==> src/rtl/door_ctrl_pkg.sv <==
// rtl/door_ctrl_pkg.sv - shared state encodings, direction constants and timer sizing for the door sequencer
package door_ctrl_pkg;

  typedef enum logic [2:0] {
    ST_IDLE    = 3'd0,
    ST_CLOSED  = 3'd1,
    ST_OPEN    = 3'd2,
    ST_OPENING = 3'd3,
    ST_CLOSING = 3'd4,
    ST_DEAD    = 3'd5,
    ST_FAULT   = 3'd6
  } state_t;

  typedef enum logic {
    DIR_DN = 1'b0,
    DIR_UP = 1'b1
  } dir_t;

  // One counter serves travel, dead and hold phases, so it is sized for the longest.
  function automatic int timer_width(input int travel_max, input int dead_cyc, input int hold_cyc);
    int m;
    m = travel_max;
    if (dead_cyc > m) m = dead_cyc;
    if (hold_cyc > m) m = hold_cyc;
    return (m > 1) ? $clog2(m) : 1;
  endfunction

endpackage

==> src/rtl/door_timer.sv <==
// rtl/door_timer.sv - shared phase up-counter with synchronous clear and terminal compare
module door_timer #(
  parameter int W = 4
) (
  input  logic         CLK,
  input  logic         RST,
  input  logic         clr,
  input  logic         en,
  input  logic [W-1:0] term_val,
  output logic         term
);

  logic [W-1:0] count_q;
  logic [W-1:0] count_d;

  always_comb begin
    count_d = count_q;
    if (clr) begin
      count_d = '0;
    end else if (en) begin
      count_d = count_q + W'(1);
    end
  end

  always_ff @(posedge CLK or negedge RST) begin
    if (!RST) begin
      count_q <= '0;
    end else begin
      count_q <= count_d;
    end
  end

  assign term = (count_q == term_val);

endmodule

==> src/rtl/door_motion_sequencer.sv <==
// rtl/door_motion_sequencer.sv - garage door motion FSM with request arbitration and safety sequencing
// Optional auto-close from OPEN is compiled in when AUTO_CLOSE_EN is defined.
module door_motion_sequencer
  import door_ctrl_pkg::*;
#(
  parameter int NREQ       = 3,
  parameter int DEAD_CYC   = 8,
  parameter int TRAVEL_MAX = 1000,
  parameter int HOLD_CYC   = 5000
) (
  input  logic            CLK,
  input  logic            RST,
  input  logic [NREQ-1:0] REQ,
  input  logic            UP_Max,
  input  logic            DN_Max,
  input  logic            OBST,
  output logic [NREQ-1:0] GNT,
  output logic            UP_M,
  output logic            DN_M,
  output logic [2:0]      STATE,
  output logic            FAULT
);

  localparam int TW = timer_width(TRAVEL_MAX, DEAD_CYC, HOLD_CYC);
  localparam logic [TW-1:0] TRAVEL_TERM = TW'(TRAVEL_MAX - 1);
  localparam logic [TW-1:0] DEAD_TERM   = TW'(DEAD_CYC - 1);
`ifdef AUTO_CLOSE_EN
  localparam logic [TW-1:0] HOLD_TERM   = TW'(HOLD_CYC - 1);
`endif

  state_t          state_q;
  state_t          state_d;
  dir_t            last_dir_q;
  dir_t            last_dir_d;
  logic [NREQ-1:0] req_low;
  logic            grant;
  logic            conflict;
  logic            timer_clr;
  logic            timer_en;
  logic            timer_term;
  logic [TW-1:0]   timer_term_val;

  // Lowest set bit wins; requests are held off entirely during the reversal dead time.
  assign req_low  = REQ & (~REQ + NREQ'(1));
  assign GNT      = (state_q == ST_DEAD) ? '0 : req_low;
  assign grant    = |GNT;
  assign conflict = UP_Max & DN_Max;

  always_comb begin
    state_d = state_q;
    if (conflict && (state_q != ST_FAULT)) begin
      state_d = ST_FAULT;
    end else begin
      case (state_q)
        ST_IDLE: begin
          if (grant) begin
            if (DN_Max) begin
              state_d = ST_OPENING;
            end else if (UP_Max) begin
              state_d = ST_CLOSING;
            end else begin
              state_d = (last_dir_q == DIR_UP) ? ST_CLOSING : ST_OPENING;
            end
          end
        end
        ST_CLOSED: begin
          if (grant) state_d = ST_OPENING;
        end
        ST_OPEN: begin
          if (grant && !OBST) state_d = ST_CLOSING;
`ifdef AUTO_CLOSE_EN
          if (timer_term && !OBST) state_d = ST_CLOSING;
`endif
        end
        ST_OPENING: begin
          if (timer_term) begin
            state_d = ST_FAULT;
          end else if (UP_Max) begin
            state_d = ST_OPEN;
          end else if (grant) begin
            state_d = ST_IDLE;
          end
        end
        ST_CLOSING: begin
          if (timer_term) begin
            state_d = ST_FAULT;
          end else if (DN_Max) begin
            state_d = ST_CLOSED;
          end else if (OBST) begin
            state_d = ST_DEAD;
          end else if (grant) begin
            state_d = ST_IDLE;
          end
        end
        ST_DEAD: begin
          if (timer_term) state_d = ST_OPENING;
        end
        ST_FAULT: begin
          if (grant) state_d = ST_IDLE;
        end
        default: state_d = ST_IDLE;
      endcase
    end
  end

  always_comb begin
    last_dir_d = last_dir_q;
    if (state_d == ST_OPENING) begin
      last_dir_d = DIR_UP;
    end else if (state_d == ST_CLOSING) begin
      last_dir_d = DIR_DN;
    end
  end

  // Every phase starts from zero; in OPEN a broken beam restarts the hold period.
  always_comb begin
    timer_clr      = (state_d != state_q) || ((state_q == ST_OPEN) && OBST);
    timer_en       = 1'b0;
    timer_term_val = TRAVEL_TERM;
    case (state_q)
      ST_OPENING, ST_CLOSING: timer_en = 1'b1;
      ST_DEAD: begin
        timer_en       = 1'b1;
        timer_term_val = DEAD_TERM;
      end
`ifdef AUTO_CLOSE_EN
      ST_OPEN: begin
        timer_en       = 1'b1;
        timer_term_val = HOLD_TERM;
      end
`endif
      default: timer_en = 1'b0;
    endcase
  end

  door_timer #(
    .W(TW)
  ) u_timer (
    .CLK     (CLK),
    .RST     (RST),
    .clr     (timer_clr),
    .en      (timer_en),
    .term_val(timer_term_val),
    .term    (timer_term)
  );

  always_ff @(posedge CLK or negedge RST) begin
    if (!RST) begin
      state_q    <= ST_IDLE;
      last_dir_q <= DIR_DN;
    end else begin
      state_q    <= state_d;
      last_dir_q <= last_dir_d;
    end
  end

  assign UP_M  = (state_q == ST_OPENING);
  assign DN_M  = (state_q == ST_CLOSING);
  assign STATE = state_q;
  assign FAULT = (state_q == ST_FAULT);

endmodule

==> config.mk <==
export PLATFORM = asap7
export DESIGN_NAME = door_motion_sequencer
export DESIGN_NICKNAME = d
export VERILOG_FILES = /design/src/rtl/door_ctrl_pkg.sv /design/src/rtl/door_timer.sv /design/src/rtl/door_motion_sequencer.sv
export SDC_FILE = /design/constraint.sdc
export NUM_CORES = 1
export LEC_CHECK = 0
export ABC_CLOCK_PERIOD_IN_PS = 310
export BUFFER_PORTS_ARGS = -buffer_cell BUFx2_ASAP7_75t_R
export CAP_MARGIN = 20
export CELL_PAD_IN_SITES_DETAIL_PLACEMENT = 1
export CELL_PAD_IN_SITES_GLOBAL_PLACEMENT = 2
export CORE_MARGIN = 2.5
export CORE_UTILIZATION = 40
export CORNER = BC
export CTS_CLUSTER_DIAMETER = 25
export CTS_CLUSTER_SIZE = 30
export DETAILED_ROUTE_END_ITERATION = 10
export PLACE_DENSITY_LB_ADDON = 0.1
export SLEW_MARGIN = 20
export SYNTH_ARGS = -nofsm -noshare
export SYNTH_HDL_FRONTEND = slang
export SYNTH_SLANG_ARGS = --single-unit
==> constraint.sdc <==
# times in ps, capacitances in fF
create_clock -name CLK -period 310 [get_ports CLK]
set_clock_uncertainty 10 [all_clocks]
set_input_delay 15.5 -clock CLK [delete_from_list [all_inputs] [get_ports CLK]]
set_output_delay 15.5 -clock CLK [all_outputs]
set_load 0.5 [all_outputs]
==> results.py, run 1 <==
metrics = {
    "synth": {
        "ys_seq_area_frac": 0.306,
        "synth_area_leaders": "DFFASRHQNx1, AND5x2, NAND2x1, OR3x1, XOR2x2",
        "syn_area_per_cell_um2": 0.142,
        "syn_inst": 148,
        "netlist.area_leader.share": 0.306,
        "yosys_warnings": 1,
        "synth.distinct_cells": 39,
        "synth-seq-cells": 17,
        "synth_area_um2": 21.1,
        "synth.largest_area_cell": "DFFASRHQNx1",
    },
    "detailed_routing": {
        "wl_per_cell_um": 2.00,
        "drc": 0,
        "drt_first_iter_violations": 40,
        "ant_nets": 0,
        "vias": 1555,
        "drt_wl_total_um": 475,
        "drtPass1Iterations": 3,
        "vias_per_cell": 6.56,
    },
    "setup_path": {
        "r2r_setup_slack_ps": 32,
        "path_max_fanout": 13,
        "worst_ep_arrival_time_ps": 289,
        "cp-start-kind": "register",
        "cp_data_required_time_ps": 322,
        "crit_type": "register to register",
        "worst_setup_path_end_kind": "register",
    },
    "global_routing": {
        "first_global_vias": 1514,
        "grt.total_usage": 0.0387,
        "grt_pass1_wl_um": 766,
        "grt_max_degree": 18,
        "overflow": 0,
    },
    "floorplan": {
        "die-height_um": 12.3,
        "rows": 26,
        "boundaryPins": 17,
        "initial_core_util": 0.418,
        "die_w_um": 12.3,
        "die_area_um2": 150,
        "core_um2": 50.4,
    },
    "outcome": {
        "status": "finished, final reports clean",
    },
    "clocking": {
        "cts_htree_levels": 1,
        "cts_tree": "done",
        "clock_sinks": 17,
        "clk_pin_slew_ps": 24,
        "cts_root_buffer": "BUFx2",
        "cts_buffers": 3,
        "cts.repair.resized": 0,
        "postCtsSetupRepairBufs": 0,
        "clock_latency_ps": 34,
        "max-clock-path-buffers": 2,
    },
    "timing": {
        "fin_crit_sh": 0.895,
        "finalHoldViolCount": 0,
        "drv_slew": 0,
        "fin_hold_ws_ps": 8.66,
        "finalSetupTns_ps": 0,
        "relSlewSlack": 0.722,
        "max_slew.worst_pin.slew_ps": 88.9,
        "finalSetupViolations": 0,
        "fmax_mhz": 3600,
        "rsz0062_at_grt": "false",
        "period_minus_slack_ps": 278,
    },
    "final_layout": {
        "num-fill-cells": 357,
        "post-route-util": 0.490,
        "diodes": 0,
        "nets": 194,
        "drive_above_1_share": 0.373,
        "final_design_area_no_fill_um2": 24.7,
        "synthToLayoutAreaGrowth_pct": 17.2,
        "multiInputGateArea_um2": 12.9,
        "seq_area_um2": 6.44,
    },
    "place": {
        "hpwl_um": 373,
        "gp_congestion": 0.521,
        "place_area_um2": 24.0,
        "io_buffers": 16,
    },
    "power_and_ir_drop": {
        "p_total_w": 0.000469,
        "irDropWorstVdd_mv": 4.01,
        "p_per_area_nw_per_um2": 19000,
        "power_leakage_nw": 11.8,
    },
    "worst_hold_path": {
        "min_path_type": "input port to asynchronous set/reset pin",
    },
    "job": {
        "cap_violations": 0,
    },
}
==> cell families (layout without fill, tap and decap cells) <==
logic type,count (synthesis),after routing,synth area share
AO/OA/AOI/OAI,34,34,0.204
buffers and inverters,20,41,0.0788
other,1,17,0.00207
AND/OR/NAND/NOR,70,70,0.364
flip-flops,17,17,0.306
XOR/XNOR,6,6,0.0456
==> metrics by stage <==
stage	setup WS, ps	cells
global route	26.6	237
finish	32.5	237
detailed placement	37.4	230
CTS	33.4	237
floorplan	50.9	164
global placement	40.0	230
==> critical path, cell delays in order, from the launching register on <==
cell         delay (ps)
DFFASRHQNx1          61
BUFx3                25
OR3x1                30
OA21x2               23
OR2x2                22
OA21x2               24
AOI211x1             12
BUFx3                23
AND5x1               31
==> area by class of cell <==
| type | count | share of cell area |
|---|---|---|
| clock buffer | 4 | 0.0183 |
| inverter | 12 | 0.0265 |
| multi-input combinational | 110 | 0.523 |
| sequential | 17 | 0.261 |
| tap | 52 | 0.0614 |
| tie | 17 | 0.0301 |
| timing repair buffer | 25 | 0.0796 |
==> cells in the mapped netlist, drive strengths merged <==
master      n
AND4        9
OR5         2
INV        12
NAND2      12
OA31        1
BUF         8
AO32        2
OA211       3
OR4         4
AO21        9
NOR2        4
OA22        1
OR2         4
NOR3        1
NAND3       3
AOI21       2
OAI21       4
XOR2        6
OA21        5
AO211       1
AND5        7
AND3        9
AOI211      3
AND2        2
TIEHI       1
DFFASRHQN  17
AO31        2
OR3        13
AO22        1
==> repair_timing <==
action	in CTS	in global routing
hold endpoints to repair	17	0
setup endpoints to repair	0	0
hold buffers	3	0
==> flip-flops by register name (all words and copies together) (netlist names) <==
name,count
u_timer.count_q,13
STATE,3
last_dir_q,1
==> layer usage <==
metal	wire length, um	share of wire	track usage
M5	10	0.021	0.00924
M4	22	0.046	0.00985
M7	0	0	0
M2	200	0.42	0.0867
M6	0	0	0
M3	242	0.51	0.0799
==> placed cells by master, fill, tap and decap left out, types with 3 or more instances in the layout <==
master       instances
BUFx2               22
DFFASRHQNx1         17
TIEHIx1             17
NAND2x1             12
OR3x1               11
AND3x1               9
AO21x1               9
INVx1                8
XOR2x2               6
OA21x2               5
AND4x2               5
BUFx3                5
AND4x1               4
OR4x1                4
NOR2x1               4
OR2x2                4
OAI21x1              4
AND5x2               4
NAND3x1              3
OA211x2              3
AOI211x1             3
AND5x1               3
==> where the power goes <==
group / switching [W] / internal, W / leakage [nW]
sequential: 0.0000214 / 0.0000729 / 1.75
combinational: 0.000183 / 0.000128 / 9.64
clock: 0.0000288 / 0.0000349 / 0.359
==> final timing paths <==
kind                                        startpoint                        endpoint  cells past startpoint
worst max-delay path                STATE[2]$_DFF_PN0_  u_timer.count_q[7]$_DFFE_PN0P_                      8
worst min-delay path                               RST  u_timer.count_q[7]$_DFFE_PN0P_                      4
worst max register to register      STATE[2]$_DFF_PN0_  u_timer.count_q[7]$_DFFE_PN0P_                      8
worst min register to register  last_dir_q$_DFFE_PN0P_          last_dir_q$_DFFE_PN0P_                      2
max in group asynchronous                          RST          last_dir_q$_DFFE_PN0P_                      4
min in group CLK                                UP_Max              STATE[0]$_DFF_PN0_                      5
(Power assumes the default switching activity.)
==> run 2, diff against run 1 <==
Settings changed: CORE_UTILIZATION 40 to 41, CTS_BUF_LIST set to BUFx8_ASAP7_75t_R.
==> run 2 against run 1 <==
  * Fmax fell by 2.5%
  * Clock-buffer cell count decreased by 1
  * Highest routed layer unchanged
  * First-iteration DRC count increased by 20%
  * Sequential cell count unchanged
  * Routed wire length up 2.5%
  * Largest power group unchanged
  * Die area fell by 1.4%
==> results.py, run 2 (same netlist as run 1, synthesis figures left out) <==
metrics = {
    "timing": {
        "period_minus_slack_ps": 284,
        "fin_hold_ws_ps": 1.20,
        "finalHoldViolCount": 0,
        "rsz0062_at_grt": "false",
        "fin_crit_sh": 0.918,
        "finalSetupViolations": 0,
        "fmax_mhz": 3520,
        "max_slew.worst_pin.slew_ps": 87.7,
        "drv_slew": 0,
        "finalSetupTns_ps": 0,
        "relSlewSlack": 0.726,
    },
    "power_and_ir_drop": {
        "p_per_area_nw_per_um2": 19300,
        "p_int_w": 0.000241,
        "irDropWorstVdd_mv": 4.38,
        "power_leakage_nw": 11.7,
        "power_frac_clock": 0.156,
        "switching_share": 0.492,
        "seq_power_share": 0.198,
        "p_switching_w": 0.000233,
        "combinationalPowerShare": 0.646,
    },
    "setup_path": {
        "slowest_stage": "DFFASRHQNx1",
        "path_buf_inv": 1,
        "crit_path_max_incr_delay_ps": 62,
        "path_max_fanout": 11,
        "cp_data_required_time_ps": 320,
        "cp_top_family": "simple AND/OR/NAND/NOR gates",
        "r2r-start": "STATE[2]$_DFF_PN0_",
        "rr_endpoint": "u_timer.count_q[12]$_DFFE_PN0P_",
        "worst_setup_path_end_kind": "register",
        "r2r_cells": 7,
        "cp-start-kind": "register",
        "worst_ep_arrival_time_ps": 294,
        "crit_type": "register to register",
        "r2r_setup_slack_ps": 26,
        "path_cells": "INVx5 > OR3x2 > AO21x1 > OR2x2 > OR4x1 > XOR2x2 > AND4x2",
    },
    "global_routing": {
        "grt_max_degree": 18,
        "overflow": 0,
        "first_global_vias": 1523,
        "grt_pass1_wl_um": 799,
        "grt.total_usage": 0.0403,
    },
    "clocking": {
        "clock_latency_ps": 34,
        "clock_sinks": 17,
        "cts_tree": "done",
        "cts_buffers": 3,
        "cts_htree_levels": 1,
        "max-clock-path-buffers": 2,
        "cts_root_buffer": "BUFx8",
        "postCtsSetupRepairBufs": 0,
        "clk_pin_slew_ps": 12,
        "cts.repair.resized": 0,
        "hold_buffers": 2,
    },
    "final_layout": {
        "nets": 192,
        "num-fill-cells": 341,
        "mostFrequentLayoutCell": "BUFx2",
        "synthToLayoutAreaGrowth_pct": 16.5,
        "regMostFlops": "u_timer.count_q",
        "diodes": 0,
        "drive_above_1_share": 0.366,
        "layout_common_cells": "BUFx2, DFFASRHQNx1, TIEHIx1",
        "largest_reg_flops": 13,
    },
    "floorplan": {
        "die-height_um": 12.2,
        "initial_core_util": 0.438,
        "rows": 25,
        "die_area_um2": 148,
        "die_w_um": 12.2,
        "boundaryPins": 17,
        "core_um2": 48.1,
    },
    "detailed_routing": {
        "drt_first_iter_violations": 48,
        "wl_per_cell_um": 2.09,
        "drtPass1Iterations": 3,
        "ant_nets": 0,
        "drt_wl_total_um": 487,
        "drc": 0,
        "vias": 1594,
        "vias_per_cell": 6.84,
    },
    "job": {
        "cap_violations": 0,
    },
    "outcome": {
        "status": "finished, final reports clean",
    },
    "place": {
        "hpwl_um": 378,
        "gp_congestion": 0.526,
        "io_buffers": 16,
    },
    "worst_hold_path": {
        "min_path_type": "input port to asynchronous set/reset pin",
    },
}
==> run 2: area by class of cell <==
type / count / area (um2) / share of cell area
multi-input combinational: 110 / 12.9 / 0.526
inverter: 12 / 0.656 / 0.0267
timing repair buffer: 23 / 1.75 / 0.0712
clock inverter: 1 / 0.0583 / 0.00237
tap: 50 / 1.46 / 0.0593
clock buffer: 3 / 0.525 / 0.0214
sequential: 17 / 6.44 / 0.262
tie: 17 / 0.744 / 0.0303
==> run 2: through the flow <==
stage | instance area, um2 | setup slack, ps | power [W] | util | std cells
after CTS | 24.6 | 28.8 | 0.000477 | 0.511 | 233
after floorplan | 21.8 | 50.9 | 0.000374 | - | 164
final | 24.6 | 25.5 | 0.000474 | 0.511 | 233
after global placement | 23.8 | 33.6 | 0.000398 | 0.495 | 227
after detailed placement | 23.8 | 30.5 | 0.000402 | 0.495 | 227
after global routing | 24.6 | 18.2 | 0.000493 | 0.511 | 233
==> run 2: worst max-delay path by stage <==
stage,cells after the start,from,slack (ps),endpoint
after global routing,7,STATE[2]$_DFF_PN0_,18,u_timer.count_q[12]$_DFFE_PN0P_
after floorplan,7,STATE[1]$_DFF_PN0_,51,u_timer.count_q[12]$_DFFE_PN0P_
final,7,STATE[2]$_DFF_PN0_,26,u_timer.count_q[12]$_DFFE_PN0P_
after global placement,7,STATE[2]$_DFF_PN0_,34,u_timer.count_q[12]$_DFFE_PN0P_
after detailed placement,7,STATE[2]$_DFF_PN0_,31,u_timer.count_q[12]$_DFFE_PN0P_
after CTS,7,STATE[2]$_DFF_PN0_,29,u_timer.count_q[12]$_DFFE_PN0P_
==> run 2: power by group through the flow <==
stage | clock network [W] | logic (W) | registers (W)
after floorplan | 0 | 0.000291 | 0.0000831
after global placement | 0 | 0.000304 | 0.0000942
after detailed placement | 0 | 0.000307 | 0.0000949
after CTS | 0.0000752 | 0.000308 | 0.0000937
after global routing | 0.0000774 | 0.000321 | 0.0000951
final | 0.0000739 | 0.000306 | 0.0000938
==> run 2: metal layers <==
| metal | vias to the layer above | track usage | routed length [um] |
|---|---|---|---|
| M1 | 604 | - | - |
| M2 | 914 | 0.0939 | 207 |
| M3 | 65 | 0.0826 | 246 |
| M4 | 11 | 0.0112 | 26 |
| M5 | 0 | 0.00570 | 7 |
| M6 | 0 | 0 | 0 |
| M7 | - | 0 | 0 |
==> run 2: worst min-delay path, cell delays in order <==
cell   delay [ps]
BUFx2          10
BUFx2          12
BUFx2          31
==> run 3, diff against run 2 <==
Settings changed: PLACE_DENSITY_LB_ADDON 0.1 to 0.25, SLEW_MARGIN 20 to 0.
==> run 3 against run 2 <==
  * Sequential power shrank 1%
  * Utilization is the same
  * Sequential share of layout area is the same
  * Critical path depth shrank 1
  * Largest power group unchanged
  * Clock-buffer cell count is the same
  * Non-clock buffer count is the same
  * Sequential cell count is the same
  * Worst hold slack lost 1.2 ps
==> results.py, run 3 (same netlist as run 1, synthesis figures left out) <==
metrics = {
    "clocking": {
        "clock_sinks": 17,
        "max-clock-path-buffers": 2,
        "cts_root_buffer": "BUFx8",
        "clk_pin_slew_ps": 11,
        "postCtsSetupRepairBufs": 0,
        "cts_buffers": 3,
        "cts_tree": "done",
        "cts.repair.resized": 0,
        "clock_latency_ps": 34,
        "cts_htree_levels": 1,
        "hold_buffers": 2,
    },
    "place": {
        "io_buffers": 16,
        "hpwl_um": 360,
        "gp_congestion": 0.543,
        "place_area_um2": 23.8,
    },
    "detailed_routing": {
        "vias": 1563,
        "wl_per_cell_um": 1.98,
        "vias_per_cell": 6.71,
        "drt_first_iter_violations": 32,
        "drtPass1Iterations": 3,
        "drc": 0,
        "drt_wl_total_um": 462,
        "ant_nets": 0,
    },
    "setup_path": {
        "cp-startpoint": "STATE[0]$_DFF_PN0_",
        "cp_data_required_time_ps": 321,
        "r2r-start": "STATE[0]$_DFF_PN0_",
        "path_max_fanout": 9,
        "worst_setup_path_end_kind": "register",
        "worst_ep_arrival_time_ps": 290,
        "cp-start-kind": "register",
        "crit_type": "register to register",
    },
    "floorplan": {
        "die_area_um2": 148,
        "core_um2": 48.1,
        "initial_core_util": 0.438,
        "die_w_um": 12.2,
        "rows": 25,
        "boundaryPins": 17,
        "die-height_um": 12.2,
    },
    "timing": {
        "rsz0062_at_grt": "false",
        "relSlewSlack": 0.674,
        "max_slew.worst_pin.slew_ps": 104,
        "finalSetupViolations": 0,
        "fin_crit_sh": 0.898,
        "drv_slew": 0,
        "finalHoldViolCount": 0,
        "period_minus_slack_ps": 278,
        "finalSetupTns_ps": 0,
        "fmax_mhz": 3590,
    },
    "job": {
        "cap_violations": 0,
    },
    "power_and_ir_drop": {
        "irDropWorstVdd_mv": 4.55,
        "power_leakage_nw": 11.7,
        "p_per_area_nw_per_um2": 19100,
    },
    "global_routing": {
        "overflow": 0,
        "grt.total_usage": 0.0381,
        "grt_pass1_wl_um": 746,
        "grt_max_degree": 18,
        "first_global_vias": 1475,
    },
    "final_layout": {
        "regMostFlops": "u_timer.count_q",
        "mostFrequentLayoutCell": "BUFx2",
        "largest_reg_flops": 13,
        "synthToLayoutAreaGrowth_pct": 16.5,
        "diodes": 0,
        "drive_above_1_share": 0.366,
        "num-fill-cells": 330,
        "nets": 192,
        "layout_common_cells": "BUFx2, DFFASRHQNx1, TIEHIx1",
        "final_design_area_no_fill_um2": 24.6,
    },
    "outcome": {
        "status": "finished, final reports clean",
    },
    "worst_hold_path": {
        "min_path_type": "input port to asynchronous set/reset pin",
    },
}
## run 3: cell type report
| cell class | instances | area [um2] | area share |
|---|---|---|---|
| multi-input cells | 110 | 12.9 | 0.526 |
| flip-flops and latches | 17 | 6.44 | 0.262 |
| repair buffers | 23 | 1.75 | 0.0712 |
| well taps | 50 | 1.46 | 0.0593 |
| tie cells | 17 | 0.744 | 0.0303 |
| inverters | 12 | 0.656 | 0.0267 |
| clock buffers | 3 | 0.525 | 0.0214 |
| clock inverters | 1 | 0.0583 | 0.00237 |
## run 3: power by group
part	internal, W	switching [W]	total [W]
clock network	0.0000449	0.0000288	0.0000737
registers	0.0000736	0.0000188	0.0000924
logic	0.000122	0.000182	0.000304
total	0.000241	0.000229	0.000470
## run 3: final timing paths
path                                              endpoint  slack [ps]  depth (start not counted)
min                         u_timer.count_q[9]$_DFFE_PN0P_        0.05                          3
min reg2reg                         last_dir_q$_DFFE_PN0P_          47                          2
min in group CLK                        STATE[0]$_DFF_PN0_          14                          5
max                        u_timer.count_q[12]$_DFFE_PN0P_          32                          6
max reg2reg                u_timer.count_q[12]$_DFFE_PN0P_          32                          6
max in group asynchronous               STATE[2]$_DFF_PN0_         277                          3
## run 3: stage by stage
stage	total power, W	instances	utilization	hold WS (ps)	setup slack, ps
2_1_floorplan	0.000374	164	-	-11.4	50.9
3_3_place_gp	0.000396	227	0.495	12.3	36.4
3_5_place_dp	0.000399	227	0.495	12.8	34.6
4_1_cts	0.000474	233	0.511	0.677	32.7
5_1_grt	0.000491	233	0.511	1.06	26.0
6_report	0.000470	233	0.511	0.0530	31.6
## run 3: critical path: stages, from the launching register on
cell	delay, ps
DFFASRHQNx1	66
OR3x2	46
AO21x1	27
OR2x2	28
OR4x1	34
XOR2x2	27
AND4x2	25
## run 3: routing by layer
metal  part of all wire  track usage  routed length, um
M7                    0            0                  0
M6                    0            0                  0
M5                0.026      0.00841                 12
M4                0.056       0.0130                 26
M3                 0.53       0.0828                244
M2                 0.39       0.0788                179
